$ cat config.mk
export PLATFORM = asap7
export DESIGN_NAME = alu_cmd_ctrl_flat
export DESIGN_NICKNAME = d
export VERILOG_FILES = /design/src/rtl/alu_cmd_ctrl_if.sv /design/src/rtl/alu_cmd_ctrl.sv /design/src/flat_wrapper.sv
export SDC_FILE = /design/constraint.sdc
export NUM_CORES = 1
export LEC_CHECK = 0
export ABC_AREA = 1
export BUFFER_PORTS_ARGS = -buffer_cell BUFx3_ASAP7_75t_R
export CORE_MARGIN = 1.5
export CORE_UTILIZATION = 54
export CORNER = WC
export DETAILED_ROUTE_END_ITERATION = 16
export PLACE_DENSITY = 0.86
export SYNTH_ARGS = -nofsm -noshare
export SYNTH_HDL_FRONTEND = slang
export SYNTH_SLANG_ARGS = --single-unit
$ cat constraint.sdc
# times in ps, capacitances in fF
create_clock -name clk -period 820 [get_ports clk]
set_input_delay 82 -clock clk [delete_from_list [all_inputs] [get_ports clk]]
set_output_delay 82 -clock clk [all_outputs]
set_load 1 [all_outputs]
$ cat src/rtl/alu_cmd_ctrl_if.sv
// Command and response handshakes between a requester and the alu_cmd_ctrl front-end.
// The master modport belongs to the requester/consumer; the slave modport belongs to the controller.
interface alu_cmd_ctrl_if;
  logic       cmd_valid;
  logic       cmd_ready;
  logic [3:0] cmd_op;
  logic [3:0] cmd_a;
  logic [3:0] cmd_b;
  logic       cmd_use_acc;

  logic       rsp_valid;
  logic       rsp_ready;
  logic [3:0] rsp_x;
  logic [3:0] rsp_y;
  logic [3:0] rsp_op;
  logic       rsp_zero;

  modport master (
    output cmd_valid, cmd_op, cmd_a, cmd_b, cmd_use_acc, rsp_ready,
    input  cmd_ready, rsp_valid, rsp_x, rsp_y, rsp_op, rsp_zero
  );

  modport slave (
    input  cmd_valid, cmd_op, cmd_a, cmd_b, cmd_use_acc, rsp_ready,
    output cmd_ready, rsp_valid, rsp_x, rsp_y, rsp_op, rsp_zero
  );
endinterface

$ cat src/rtl/alu_cmd_ctrl.sv
// Registered command front-end for the 4-bit alu: accept -> drive alu -> capture masked result (2 edges).
// One command in flight; cmd_ready is low in EXEC/RESP and the response holds until rsp_ready.
module alu_cmd_ctrl (
  input  logic               clk,
  input  logic               rst,
  alu_cmd_ctrl_if.slave      bus,
  output logic [3:0]         alu_a,
  output logic [3:0]         alu_b,
  output logic [3:0]         alu_opcode,
  input  logic [3:0]         alu_x,
  input  logic [3:0]         alu_y,
  output logic [3:0]         acc
);

  typedef enum logic [1:0] {
    IDLE = 2'd0,
    EXEC = 2'd1,
    RESP = 2'd2
  } state_t;

  state_t     state;
  state_t     state_nxt;
  logic       accept;
  logic       capture;
  logic       cmd_ready;
  logic       rsp_valid;
  logic [3:0] rsp_x;
  logic [3:0] rsp_y;
  logic [3:0] rsp_op;
  logic       rsp_zero;
  logic [3:0] mask_x;
  logic [3:0] mask_y;

  // The alu only drives the bits an opcode defines; everything else is stale and must be cleared.
  always_comb begin
    mask_x = alu_x;
    mask_y = 4'b0000;
    if (alu_opcode <= 4'b1001) begin
      mask_x = {3'b000, alu_x[0]};
    end else if (alu_opcode == 4'b1010) begin
      mask_y = {3'b000, alu_y[0]};
    end else if (alu_opcode == 4'b1100 || alu_opcode == 4'b1101 ||
                 alu_opcode == 4'b1110) begin
      mask_y = alu_y;
    end
  end

  always_comb begin
    state_nxt = state;
    cmd_ready = 1'b0;
    rsp_valid = 1'b0;
    accept    = 1'b0;
    capture   = 1'b0;
    case (state)
      IDLE: begin
        cmd_ready = !rst;
        if (bus.cmd_valid && !rst) begin
          accept    = 1'b1;
          state_nxt = EXEC;
        end
      end
      EXEC: begin
        capture   = 1'b1;
        state_nxt = RESP;
      end
      RESP: begin
        rsp_valid = 1'b1;
        if (bus.rsp_ready) begin
          state_nxt = IDLE;
        end
      end
      default: begin
        state_nxt = IDLE;
      end
    endcase
  end

  always_ff @(posedge clk) begin
    if (rst) begin
      state      <= IDLE;
      alu_a      <= 4'd0;
      alu_b      <= 4'd0;
      alu_opcode <= 4'd0;
      rsp_x      <= 4'd0;
      rsp_y      <= 4'd0;
      rsp_op     <= 4'd0;
      rsp_zero   <= 1'b1;
      acc        <= 4'd0;
    end else begin
      state <= state_nxt;
      if (accept) begin
        alu_opcode <= bus.cmd_op;
        alu_a      <= bus.cmd_use_acc ? acc : bus.cmd_a;
        alu_b      <= bus.cmd_b;
      end
      if (capture) begin
        rsp_x    <= mask_x;
        rsp_y    <= mask_y;
        rsp_op   <= alu_opcode;
        rsp_zero <= ({mask_y, mask_x} == 8'd0);
        acc      <= mask_x;
      end
    end
  end

  assign bus.cmd_ready = cmd_ready;
  assign bus.rsp_valid = rsp_valid;
  assign bus.rsp_x     = rsp_x;
  assign bus.rsp_y     = rsp_y;
  assign bus.rsp_op    = rsp_op;
  assign bus.rsp_zero  = rsp_zero;

  // A stalled response must not move until the consumer takes it.
  property p_rsp_hold;
    @(posedge clk) disable iff (rst)
      (rsp_valid && !bus.rsp_ready) |=>
        (rsp_valid && $stable(rsp_x) && $stable(rsp_y) && $stable(rsp_op) && $stable(rsp_zero));
  endproperty
  a_rsp_hold: assert property (p_rsp_hold);

  property p_one_in_flight;
    @(posedge clk) disable iff (rst) !(cmd_ready && rsp_valid);
  endproperty
  a_one_in_flight: assert property (p_one_in_flight);

endmodule

$ cat src/flat_wrapper.sv
// flat-port wrapper written by rule: the top's interface ports become plain ports
module alu_cmd_ctrl_flat 
  (clk, rst, alu_a, alu_b, alu_opcode, alu_x, alu_y, acc, bus_cmd_valid, bus_cmd_op, bus_cmd_a, bus_cmd_b, bus_cmd_use_acc, bus_rsp_ready, bus_cmd_ready, bus_rsp_valid, bus_rsp_x, bus_rsp_y, bus_rsp_op, bus_rsp_zero);
  alu_cmd_ctrl_if bus_i ();
  input  logic clk;
  input  logic rst;
  output logic [3:0] alu_a;
  output logic [3:0] alu_b;
  output logic [3:0] alu_opcode;
  input  logic [3:0] alu_x;
  input  logic [3:0] alu_y;
  output logic [3:0] acc;
  input wire logic [$bits(bus_i.cmd_valid)-1:0] bus_cmd_valid;
  input wire logic [$bits(bus_i.cmd_op)-1:0] bus_cmd_op;
  input wire logic [$bits(bus_i.cmd_a)-1:0] bus_cmd_a;
  input wire logic [$bits(bus_i.cmd_b)-1:0] bus_cmd_b;
  input wire logic [$bits(bus_i.cmd_use_acc)-1:0] bus_cmd_use_acc;
  input wire logic [$bits(bus_i.rsp_ready)-1:0] bus_rsp_ready;
  output wire logic [$bits(bus_i.cmd_ready)-1:0] bus_cmd_ready;
  output wire logic [$bits(bus_i.rsp_valid)-1:0] bus_rsp_valid;
  output wire logic [$bits(bus_i.rsp_x)-1:0] bus_rsp_x;
  output wire logic [$bits(bus_i.rsp_y)-1:0] bus_rsp_y;
  output wire logic [$bits(bus_i.rsp_op)-1:0] bus_rsp_op;
  output wire logic [$bits(bus_i.rsp_zero)-1:0] bus_rsp_zero;
  assign bus_i.cmd_valid = bus_cmd_valid;
  assign bus_i.cmd_op = bus_cmd_op;
  assign bus_i.cmd_a = bus_cmd_a;
  assign bus_i.cmd_b = bus_cmd_b;
  assign bus_i.cmd_use_acc = bus_cmd_use_acc;
  assign bus_i.rsp_ready = bus_rsp_ready;
  assign bus_cmd_ready = bus_i.cmd_ready;
  assign bus_rsp_valid = bus_i.rsp_valid;
  assign bus_rsp_x = bus_i.rsp_x;
  assign bus_rsp_y = bus_i.rsp_y;
  assign bus_rsp_op = bus_i.rsp_op;
  assign bus_rsp_zero = bus_i.rsp_zero;
  alu_cmd_ctrl u_core (.clk(clk), .rst(rst), .bus(bus_i), .alu_a(alu_a), .alu_b(alu_b), .alu_opcode(alu_opcode), .alu_x(alu_x), .alu_y(alu_y), .acc(acc));
endmodule
======== After elaboration in Yosys (flattened, before gate mapping) ========
Index checks and enable logic that the tools add are counted.
operators by class
  reduce and logical (&&, ||, !) cells .... 7
  equality and inequality tests ........... 8
  mux-type cells .......................... 13
  magnitude comparators ................... 1
operator list
  cell                number
  $mux 4              5
  $eq 4x4->1 const B  4
  $logic_not 8->1     1
  $pmux 2 s3          1
  $mux 1              5
  $le 4x4->1 const B  1
  $mux 2              2
  $eq 2x1->1 const B  1
  $eq 2x2->1 const B  1
  $logic_not 2->1     1
  $logic_or 1x1->1    2
  $ne 2x1->1 const B  1
  $ne 2x2->1 const B  1
  $reduce_and 2->1    1
  $logic_and 1x1->1   1
  $logic_not 1->1     1
word-level totals
  word-level logic and storage cells ...... 37
  output and inout port bits .............. 31
  register bits after elaboration ......... 27
  input bits .............................. 25

======== Depth between registers and ports, before layout ========
Gate-level depths: netlist (run 1).
  depth after elaboration ................. 7
  mapped depth ............................ 6
  depth with buffers taken out ............ 6

======== Worst setup path after synthesis (run 1) ========
No wires, ideal clock.
  kind .................................... reg2reg
  from .................................... register u_core.state[1]
  to ...................................... register u_core.rsp_op[1] (netlist: u_core.bus.rsp_op[1])
  library setup time ...................... 28.4 ps
  setup slack ............................. 524.9 ps
  period minus slack after synthesis ...... 295.1 ps
  cell stages (with the launch flop) ...... 6
  arrival time ............................ 266.7 ps
  data required time ...................... 791.6 ps
  cells stage by stage .................... DFFHQNx1 INVx1 NOR2x2 BUFx3 OA21x2 OA21x2
on the way
  longest elaborated chain between the ends .. 2
RTL lines
  element                 RTL line            text
  start, declared         alu_cmd_ctrl.sv:21  state_t state;
  start signal, assigned  alu_cmd_ctrl.sv:90  state <= state_nxt;
  $eq 2x1->1              alu_cmd_ctrl.sv:54  case (state)
  $mux 1                  alu_cmd_ctrl.sv:54
  end signal, assigned    alu_cmd_ctrl.sv:99  rsp_op <= alu_opcode;
  end, declared           alu_cmd_ctrl.sv:29  logic [3:0] rsp_op;
Every way passes these cells.
A chain may end at the register's enable or synchronous reset.

======== Worst setup path after layout (run 1) ========
  from .................................... register u_core.state[1]
  to ...................................... output port bus_rsp_valid
on the way
  longest elaborated chain between the ends .. 2
RTL lines
  element        RTL line            text
  $eq 2x2->1     alu_cmd_ctrl.sv:54
  $mux 1         alu_cmd_ctrl.sv:54
  end, declared  flat_wrapper.sv:20  output wire logic [$bits(bus_i.rsp_valid)-1:0] bus_rsp_valid;
Every way passes these cells.

==> results.md, run 1 <==
* Hold Fails Final Rpt at 0
* Total negative slack at 0 ps
* Longest Clk Path Bufs at 2
* Syn_nets at 179
* Crit Path Class: reg2out
* Unique cell type count in the Yosys netlist at 20
* Final setup fails at 0
* Vias at 1401
* IO Port Bufs at 55
* Largest area contributor in the netlist: DFFHQNx1
* Largest net degree at the start of global routing at 22
* FMAX at 2690 MHz
* TritonCTS Buffers at 3
* First-pass GRT wire length at 613 um
* Share of post-route cells with drive strength above 1 at 44.6%
* Critical Path Start Type: flip-flop
* Area growth syn-to-layout at 27.7%
* Io pins at 56
* Antenna diodes at 0
* Die Wd at 8.98 um
* Antenna Nets Post-Route at 0
* CP arrival at 289 ps
* Area of the die at 80.6 um^2
* DRC viols at 0
* FP Rows at 21
* Post-layout instance area at 24.6 um^2
* M3 Wirelength at 199 um
* Final period utilization at about 45%
* HP Class: in2reg
* Worst path required time at 738 ps
* RSZ-0062 raised after global routing: no
* Post-synthesis register bit count at 27
* Hold buffers post-CTS at 0
* Min Tclk post-route at 371 ps
* CP max FO at 2
* Maxcap violations at 0
* DR WL/cell at between 1.5 and 2 um
* CTS sink cnt at 27
* Leak pwr at 339 nW
* Cts repair resizes at 0
* Worst-margin pin slew at 280 ps
* Final setup skew at 8.38 ps
* M4 wire length at 33 um
* Rel. slew slack at 12.5%
* Cell Area, Synth at 19.3 um^2
* Cell Area, Placed at between 20 and 25 um^2
* H-tree lvl count at 1
* Commonest non-fill, non-tap cells in the layout: 55 x BUFx3, 29 x INVx1, 27 x DFFHQNx1, 19 x OA21x2, 16 x AOI21x1
* DRT M2 WL at 127 um
* Count of mapped cells out of synthesis at 154
* CTS tree: done
* Register area share after synthesis at 40.8%
* Yosys top cell area share at approximately two fifths
* Fin nets at 228
* Avg Vias per Cell at 5.74
* Highest routed layer: M5
* Pins Over Slew Limit at 0
* Largest cells by area after synthesis: DFFHQNx1 41%, OA21x2 10%, AOI21x1 9.7%
* DPL Wire Length at 334 um
* Commonest non-fill, non-tap cell in the layout: BUFx3
* Router iterations before antenna repair at 3
* YS warnings at 1
* Outcome: finished clean
* Root buf cell: BUFx2
* Worst VDD drop at 0.000969 V
* Clock Latency Late Sink at 77 ps
* Post-CTS setup buffers at 0
* Reg clk slew, reported paths at ~70 ps
* PwrDens at about 2700 nW/um^2
* Initial Util at 57.3%
* Number of global-route vias before repair at 1402
* Die Ht at 8.98 um
* Core region area at ~34 um^2
* DRT Wirelength at 387 um
* Syn avg cell area at roughly 0.13 um^2
* Final global-route overflow total at 0
* Iter 0 DRT Violations at 44
* CP endpoint kind: output pin
* Final RePlAce weighted congestion at just over 0.5
* Global Route Usage Sum at 6.06%
-- logic make-up (layout without fill, tap and decap cells) --
| logic type | Yosys count | count (layout) | share of synthesized area (%) |
|---|---|---|---|
| flops | 27 | 27 | 40.8 |
| simple gates | 29 | 29 | 15.5 |
| compound gates | 54 | 54 | 30.0 |
| buf+inv | 44 | 92 | 13.7 |
-- flip-flops by register name, indices dropped and copies added, names as in the netlist --
name                 flops
u_core.acc               4
u_core.bus.rsp_zero      1
u_core.bus.rsp_op        4
u_core.alu_opcode        4
u_core.alu_b             4
u_core.alu_a             4
u_core.state             2
u_core.bus.rsp_y         4
-- synthesized netlist by cell type, drive strengths merged --
master / count
INV: 33
DFFHQN: 27
OA21: 19
AOI21: 16
NAND2: 13
BUF: 11
OAI21: 10
AO21: 8
NOR2: 7
AND2: 3
AND3: 3
NOR3: 2
NAND3: 1
OA211: 1
-- final cells by class --
class | count | area, um^2
fill | 194 | 9.05
multi-input combinational | 83 | 8.78
sequential | 27 | 7.87
timing repair buffer | 55 | 4.81
inverter | 33 | 1.52
tap | 42 | 1.22
clock buffer | 4 | 0.423
-- path summary, 6_finish.rpt --
kind / startpoint / endpoint / slack, ps / cells past startpoint
hold / removal: bus_cmd_b[1] / u_core.alu_b[1] / 23 / 3
hold reg to reg: u_core.alu_b[1] / u_core.alu_b[1] / 76 / 1
setup reg to reg: u_core.state[0] / u_core.alu_a[2] / 465 / 5
setup / recovery: u_core.state[1] / bus_rsp_valid / 449 / 3
-- where the power goes --
part | internal, mW | switching [mW] | total, mW | leakage (nW)
registers | 0.0334 | 0.00149 | 0.0349 | 73.2
logic | 0.00813 | 0.00711 | 0.0155 | 259
clock network | 0.00699 | 0.00892 | 0.0159 | 7.07
-- routing by layer --
metal / global-route usage [%] / vias up
M1: - / 574
M3: 13.3 / 81
M6: 0 / 0
M2: 10.5 / 707
M7: 0 / -
M4: 3.02 / 39
M5: 2.76 / 0
-- stage by stage --
step | instances | utilization (%) | power, mW | hold WS (ps) | setup WS [ps]
2_1_floorplan | 154 | - | 0.0460 | 75.4 | 525
6_report | 244 | 73.1 | 0.0663 | 23.4 | 449
3_3_place_gp | 240 | 71.9 | 0.0516 | 77.8 | 445
4_1_cts | 244 | 73.1 | 0.0669 | 22.8 | 447
5_1_grt | 244 | 73.1 | 0.0687 | 16.6 | 433
3_5_place_dp | 240 | 71.9 | 0.0519 | 78.8 | 440
-- worst max-delay path, cell delays in order, from the launching register on --
cell and delay (ps):
DFFHQNx1 106, INVx1 39, AND2x2 41, BUFx3 26
(Power assumes the default switching activity.)
==> inputs of run 2 (changes only) <==
- CORE_UTILIZATION: 54 -> 50
- PLACE_DENSITY: 0.86 -> 0.81
- clock period: 820 -> 360 ps (I/O delays scaled with it)
==> run 2 against run 1 <==
Effect of this change:
- final area grew 5.4%
- via count rose by 5.7%
- clock skew down 0.50 ps
- non-clock buffer count rose by 19
- core utilization shrank 2.1 points
- count of clock-buffer cells in the layout stayed put
- largest cell class unchanged
- highest routed layer unchanged
==> results.md, run 2 (synthesized netlist as in run 1, its figures left out) <==
* CP arrival at 397 ps (+108 ps)
* Final RePlAce weighted congestion at 0.513 (+2.0%)
* Reg clk slew, reported paths at 69 ps (about the same)
* Final global-route overflow total at 0 (unchanged)
* Total negative slack at 0 ps (unchanged)
* PwrDens at 5610 nW/um^2 (+110%)
* Antenna diodes at 0 (unchanged)
* Avg Vias per Cell at 5.59 (-2.7%)
* TritonCTS Buffers at 3 (unchanged)
* Min Tclk post-route at 342 ps
* Fin util at 71.0% (-2.1 points)
* Global Route Usage Sum at 5.86% (-0.19 points)
* Router iterations before antenna repair at 2 (-1)
* Share of post-route cells with drive strength above 1 at 49.3% (+4.8 points)
* Initial Util at 52.7% (-4.5 points)
* Outcome: finished clean
* Area growth syn-to-layout at 34.5%
* Cell Area, Placed at 24.6 um^2 (+1.8%)
* DRC viols at 0 (unchanged)
* Hold wc startpoint: bus_cmd_b[1]
* Post-CTS setup buffers at 0 (unchanged)
* Critical Path Start Type: flip-flop
* Crit Path Class: reg2reg
* Iter 0 DRT Violations at 17 (-61%)
* Post-layout instance area at 26.0 um^2 (+5.4%)
* Worst VDD drop at 0.00219 V (+130%)
* Io pins at 56 (unchanged)
* Commonest non-fill, non-tap cells in the layout: 56 x BUFx3, 29 x INVx1, 27 x DFFHQNx1, 22 x BUFx2, 19 x OA21x2
* Core region area at 36.6 um^2 (+8.6%)
* M4 wire length at 35 um (+6.1%)
* Final worst setup slack at 18.4 ps (-430 ps)
* Fin nets at 247 (+8.3%)
* First-pass GRT wire length at 665 um (+8.5%)
* Final setup fails at 0 (unchanged)
* Longest Clk Path Bufs at 2 (unchanged)
* Rel. slew slack at 57.1% (+45 points)
* Worst r2r src: u_core.state[1]
* Highest routed layer: M5
* Slowest CP cell: DFFHQNx1
* Largest net degree at the start of global routing at 19 (-14%)
* DRT M2 WL at 154 um (+21%)
* Final Power at 146 uW (+120%)
* Filler Cells Inserted at 190 (-2.1%)
* CTS sink cnt at 27 (unchanged)
* Die Wd at 9.21 um (+2.6%)
* RSZ-0062 raised after global routing: no
* Pins Over Slew Limit at 0 (unchanged)
* Worst hold margin at 4.25 ps (-19.1 ps)
* Slowest stage delay, CP at 105 ps (about the same)
* Commonest non-fill, non-tap cell in the layout: BUFx3
* Clock Latency Late Sink at 74 ps (-2 ps)
* Worst path required time at 416 ps (-322 ps)
* Hold Fails Final Rpt at 0 (unchanged)
* Cells after DPL at 247 (+2.9%)
* DPL Wire Length at 333 um (-0.24%)
* DRT Wirelength at 406 um (+4.9%)
* FP Rows at 22 (+4.8%)
* HP Class: in2reg
* Worst path buffer plus inverter count at 3 (+1)
* Number of global-route vias before repair at 1474 (+5.1%)
* Leak pwr at 357 nW (+5.5%)
* Delay-heaviest family, CP: buffers and inverters
* Place WS at 30.0 ps (-409 ps)
* M3 Wirelength at 190 um (-4.5%)
* DR WL/cell at 1.53 um (-3.4%)
* CP max FO at 10 (+8)
* CTS tree: done
* Worst setup path startpoint: u_core.state[1]
* Final setup skew at 7.89 ps (-0.498 ps)
* H-tree lvl count at 1 (unchanged)
* Antenna Nets Post-Route at 0 (unchanged)
* Vias at 1481 (+5.7%)
* Area of the die at 84.8 um^2 (+5.3%)
* CP endpoint kind: flip-flop
* Final period utilization at 94.9%
* Worst-margin pin slew at 137 ps (-143 ps)
* IO Port Bufs at 55 (unchanged)
* Non-Filler Instances at 265 (+8.6%)
* FMAX at 2930 MHz
* Maxcap violations at 0 (unchanged)
* Die Ht at 9.21 um (+2.6%)
* Critical path, cell by cell: INVx1 > NOR2x2 > INVx2 > AO21x1 > AOI21x1 > BUFx2
* Root buf cell: BUFx2
-- run 2: cell types whose count changed in the layout (fill, tap and decap cells not counted), sizes merged --
cell / change
BUF: +19
-- run 2: power breakdown --
group	switching (mW)	internal (mW)	leakage, nW
Combinational	0.0171	0.0203	280
Clock	0.0198	0.00886	3.77
Sequential	0.00318	0.0760	73.2
Total	0.0401	0.105	357
-- run 2: per-layer routing --
| metal | vias to the layer above | track usage [%] |
|---|---|---|
| M6 | 0 | 0 |
| M3 | 85 | 11.8 |
| M1 | 612 | - |
| M5 | 0 | 2.59 |
| M2 | 753 | 11.8 |
| M4 | 31 | 2.36 |
| M7 | - | 0 |
-- run 2: path summary, 6_finish.rpt --
kind	cells past startpoint	endpoint	slack, ps
worst max register to register	6	u_core.acc[2]	18
worst max-delay path	6	u_core.acc[2]	18
worst min-delay path	4	u_core.alu_b[1]	4
worst min register to register	1	u_core.alu_b[3]	77
-- run 2: timing repair --
item,4_1_cts,5_1_grt
endpoints found under the hold margin,15,0
hold buffers,14,0
gates resized for setup,0,0
-- run 2: cell type report --
cell class	instances	area (um^2)	area share (%)
clock buffer	4	0.292	1.12
inverter	33	1.52	5.84
multi-input combinational	83	8.78	33.8
sequential	27	7.87	30.3
tap	44	1.28	4.94
timing repair buffer	74	6.21	23.9
-- run 2: worst reg2reg max path, delay by kind of cell, from the launching register on --
kind / cells / stage delay [ps]
compound gates: 2 / 67
buf+inv: 3 / 109
flops: 1 / 105
simple gates: 1 / 41
==> inputs of run 3 (changes only) <==
- ABC_AREA: 1 -> unset
- PLACE_DENSITY: 0.81 -> unset
- PLACE_DENSITY_LB_ADDON: unset -> 0.1
==> run 3 against run 2 <==
Effect of this change:
- synthesized cell count increased by 6.5%
- critical endpoint is now bus_cmd_ready
- highest routed layer unchanged
- sequential cell count unchanged
- register-to-register slack about the same
- count of clock-buffer cells in the layout unchanged
- critical path type is now reg2out
- first-iteration DRC count increased by 110%
- cell count decreased by 4.2%
- final area decreased by 3.9%
- clock power about the same
- die area increased by 3.3%
==> results.md, run 3 <==
* CP arrival at 310 ps (-87 ps)
* Die Wd at 9.36 um (+1.7%)
* Core region area at 39.2 um^2 (+7.3%)
* M3 Wirelength at 196 um (+3.2%)
* Unique cell type count in the Yosys netlist at 25 (+25%)
* Io pins at 56 (unchanged)
* TritonCTS Buffers at 3 (unchanged)
* Global Route Usage Sum at 6.16% (+0.30 points)
* Post-CTS setup buffers at 0 (unchanged)
* Maxcap violations at 0 (unchanged)
* Critical path, cell by cell: BUFx2 > AND3x1 > BUFx3
* Worst VDD drop at 0.00210 V (-4.1%)
* M4 wire length at 43 um (+23%)
* DR WL/cell at 1.69 um (+10%)
* CTS sink cnt at 27 (unchanged)
* Initial Util at 51.6% (-1.1 points)
* Slowest CP cell: DFFHQNx1
* Seq pwr share at 55.9% (+1.5 points)
* Fin nets at 234 (-5.3%)
* Largest area contributor in the netlist: DFFHQNx1
* Critical Path Start Type: flip-flop
* First-pass GRT wire length at 693 um (+4.2%)
* Clock power share at 20.9% (+1.2 points)
* Slowest stage delay, CP at 107 ps (+2 ps)
* Longest Clk Path Bufs at 2 (unchanged)
* CP endpoint kind: output pin
* Comb pwr share at 23.2% (-2.7 points)
* Worst path required time at 324 ps (-92 ps)
* Pins Over Slew Limit at 0 (unchanged)
* Area of the die at 87.7 um^2 (+3.3%)
* Outcome: finished clean
* Register area share after synthesis at 38.9% (-1.9 points)
* Yosys top cell area share at 38.9% (-1.9 points)
* Vias at 1466 (-1.0%)
* Top cells by count, synth: 34 x INVx1, 27 x DFFHQNx1, 18 x OA211x2, 15 x BUFx2, 9 x OR2x2
* PwrDens at 5560 nW/um^2 (-0.93%)
* Iter 0 DRT Violations at 36 (+19)
* Die Ht at 9.36 um (+1.7%)
* Router iterations before antenna repair at 2 (unchanged)
* Share of post-route cells with drive strength above 1 at 54.8% (+5.5 points)
* Antenna Nets Post-Route at 0 (unchanged)
* Int Power at 102 uW (-2.9%)
* CP max FO at 8 (-2)
* Avg Vias per Cell at 5.77 (+3.3%)
* HP Class: in2reg
* Final period utilization at 96.2% (+1.3 points)
* DPL Wire Length at 354 um (+6.2%)
* IO Port Bufs at 55 (unchanged)
* Fin util at 63.6% (-7.4 points)
* CTS tree: done
* Post-synthesis register bit count at 27 (unchanged)
* Worst-margin pin slew at 104 ps (-33.5 ps)
* GR peak layer: M2
* FP Rows at 23 (+4.5%)
* Largest net degree at the start of global routing at 15 (-4)
* Count of mapped cells out of synthesis at 164 (+6.5%)
* Cell with the most instances after synthesis: INVx1
* Fraction of registers with async set/reset at 0% (unchanged)
* FMAX at 2890 MHz (-1.4%)
* Clock Latency Late Sink at 75 ps (about the same)
* YS warnings at 1 (unchanged)
* Antenna diodes at 0 (unchanged)
* Min Tclk post-route at 346 ps (+4.74 ps)
* Crit Path Class: reg2out
* Sw power at 36.2 uW (-9.7%)
* Hold Fails Final Rpt at 0 (unchanged)
* DRC viols at 0 (unchanged)
* RSZ-0062 raised after global routing: no
* Reg clk slew, reported paths at 68 ps (about the same)
* Root buf cell: BUFx2
* Syn_nets at 189 (+5.6%)
* H-tree lvl count at 1 (unchanged)
* M4 usage at 2.75% (+0.39 points)
* Cell Area, Synth at 20.3 um^2 (+5.0%)
* GRT M2 Usage at 12.7% (+0.90 points)
* Leak pwr at 352 nW (-1.5%)
* Rel. slew slack at 67.6% (+10 points)
* Final global-route overflow total at 0 (unchanged)
* DRT Wirelength at 430 um (+5.9%)
* Final RePlAce weighted congestion at 0.483 (-5.9%)
* Most used DFF post-synth: DFFHQNx1
* Area growth syn-to-layout at 23.2%
* Largest cells by area after synthesis: DFFHQNx1 39%, OA211x2 10%, INVx1 7.3%
* Number of global-route vias before repair at 1448 (-1.8%)
* Commonest non-fill, non-tap cell in the layout: BUFx3
* Final Power at 139 uW (-4.8%)
* DRT M2 WL at 160 um (+3.9%)
* Final setup fails at 0 (unchanged)
* M3 Use GR at 11.7% (-0.10 points)
* Net Sw Frac at 26.1% (-1.4 points)
* Final setup skew at 7.08 ps (-0.809 ps)
* Syn avg cell area at 0.123 um^2 (-1.4%)
* Commonest non-fill, non-tap cells in the layout: 55 x BUFx3, 33 x INVx1, 27 x DFFHQNx1, 18 x OA211x2, 14 x BUFx2
## run 3: cell types whose count changed in the layout (fill, tap and decap cells not counted), sizes merged, moves of 7 or more
| cell | previous run | this run |
|---|---|---|
| OA211 | 1 | 18 |
| OA21 | 19 | 4 |
| AOI21 | 16 | 4 |
| OAI21 | 10 | 0 |
| BUF | 78 | 69 |
| OR2 | 0 | 9 |
| NAND2 | 13 | 6 |
## run 3: final timing paths
path | to | startpoint | slack, ps | cells past startpoint
worst max register to register | u_core.alu_b[2] | u_core.state[1] | 18 | 4
worst max-delay path | bus_cmd_ready | u_core.state[1] | 14 | 3
worst min-delay path | u_core.bus.rsp_y[1] | alu_y[1] | 2 | 4
worst min register to register | u_core.alu_a[0] | u_core.alu_a[0] | 85 | 1
## run 3: logic make-up (layout without fill, tap and decap cells)
kind of cell           count (synthesis)  in the layout  synth area share [%]
AO/OA/AOI/OAI                         43             43                  26.2
flip-flops                            27             27                  38.9
AND/OR/NAND/NOR                       33             33                  14.5
buffers and inverters                 61            105                  20.4
## run 3: layout make-up
| cell class | instances | area, um^2 |
|---|---|---|
| well taps | 46 | 1.34 |
| inverters | 36 | 1.65 |
| multi-input cells | 76 | 8.25 |
| flip-flops and latches | 27 | 7.87 |
| fillers | 234 | 14.3 |
| clock buffers | 4 | 0.292 |
| repair buffers | 65 | 5.54 |
## run 3: metal layers
metal	part of all wire (%)	vias up
M7	0	-
M6	0	0
M5	7.0	0
M4	10	31
M3	46	93
M2	37	737
M1	-	605
## run 3: through the flow
stage | area, um^2 | hold WS (ps) | setup TNS (ps) | std cells | setup WS (ps)
4_1_cts | 24.9 | 2.57 | 0 | 254 | 12.5
2_1_floorplan | 20.3 | 53.4 | -31.8 | 164 | -4.58
3_3_place_gp | 24.3 | 68.0 | -2.86 | 245 | -0.516
3_5_place_dp | 24.3 | 69.9 | -47.1 | 245 | -5.82
5_1_grt | 24.9 | 2.31 | 0 | 254 | 2.24
6_report | 24.9 | 2.17 | 0 | 254 | 13.6
## run 3: power groups by stage
stage / clock (mW) / combinational, mW / sequential, mW
final: 0.0289 / 0.0322 / 0.0776
after global routing: 0.0308 / 0.0340 / 0.0779
after CTS: 0.0292 / 0.0326 / 0.0776
after detailed placement: 0 / 0.0317 / 0.0804
after global placement: 0 / 0.0314 / 0.0804
after floorplan: 0 / 0.0239 / 0.0799
## run 3: what timing repair did
item                                    4_1_cts  5_1_grt
hold endpoints to repair                      6        0
gates resized for setup                       1        0
hold buffers                                  5        0
endpoints found under the setup margin       12        0
## run 3: worst max-delay path, delay by kind of cell, from the launching register on
kind / cells / cell delay [ps]
AND/OR/NAND/NOR: 1 / 44
buffers and inverters: 2 / 83
flip-flops: 1 / 107
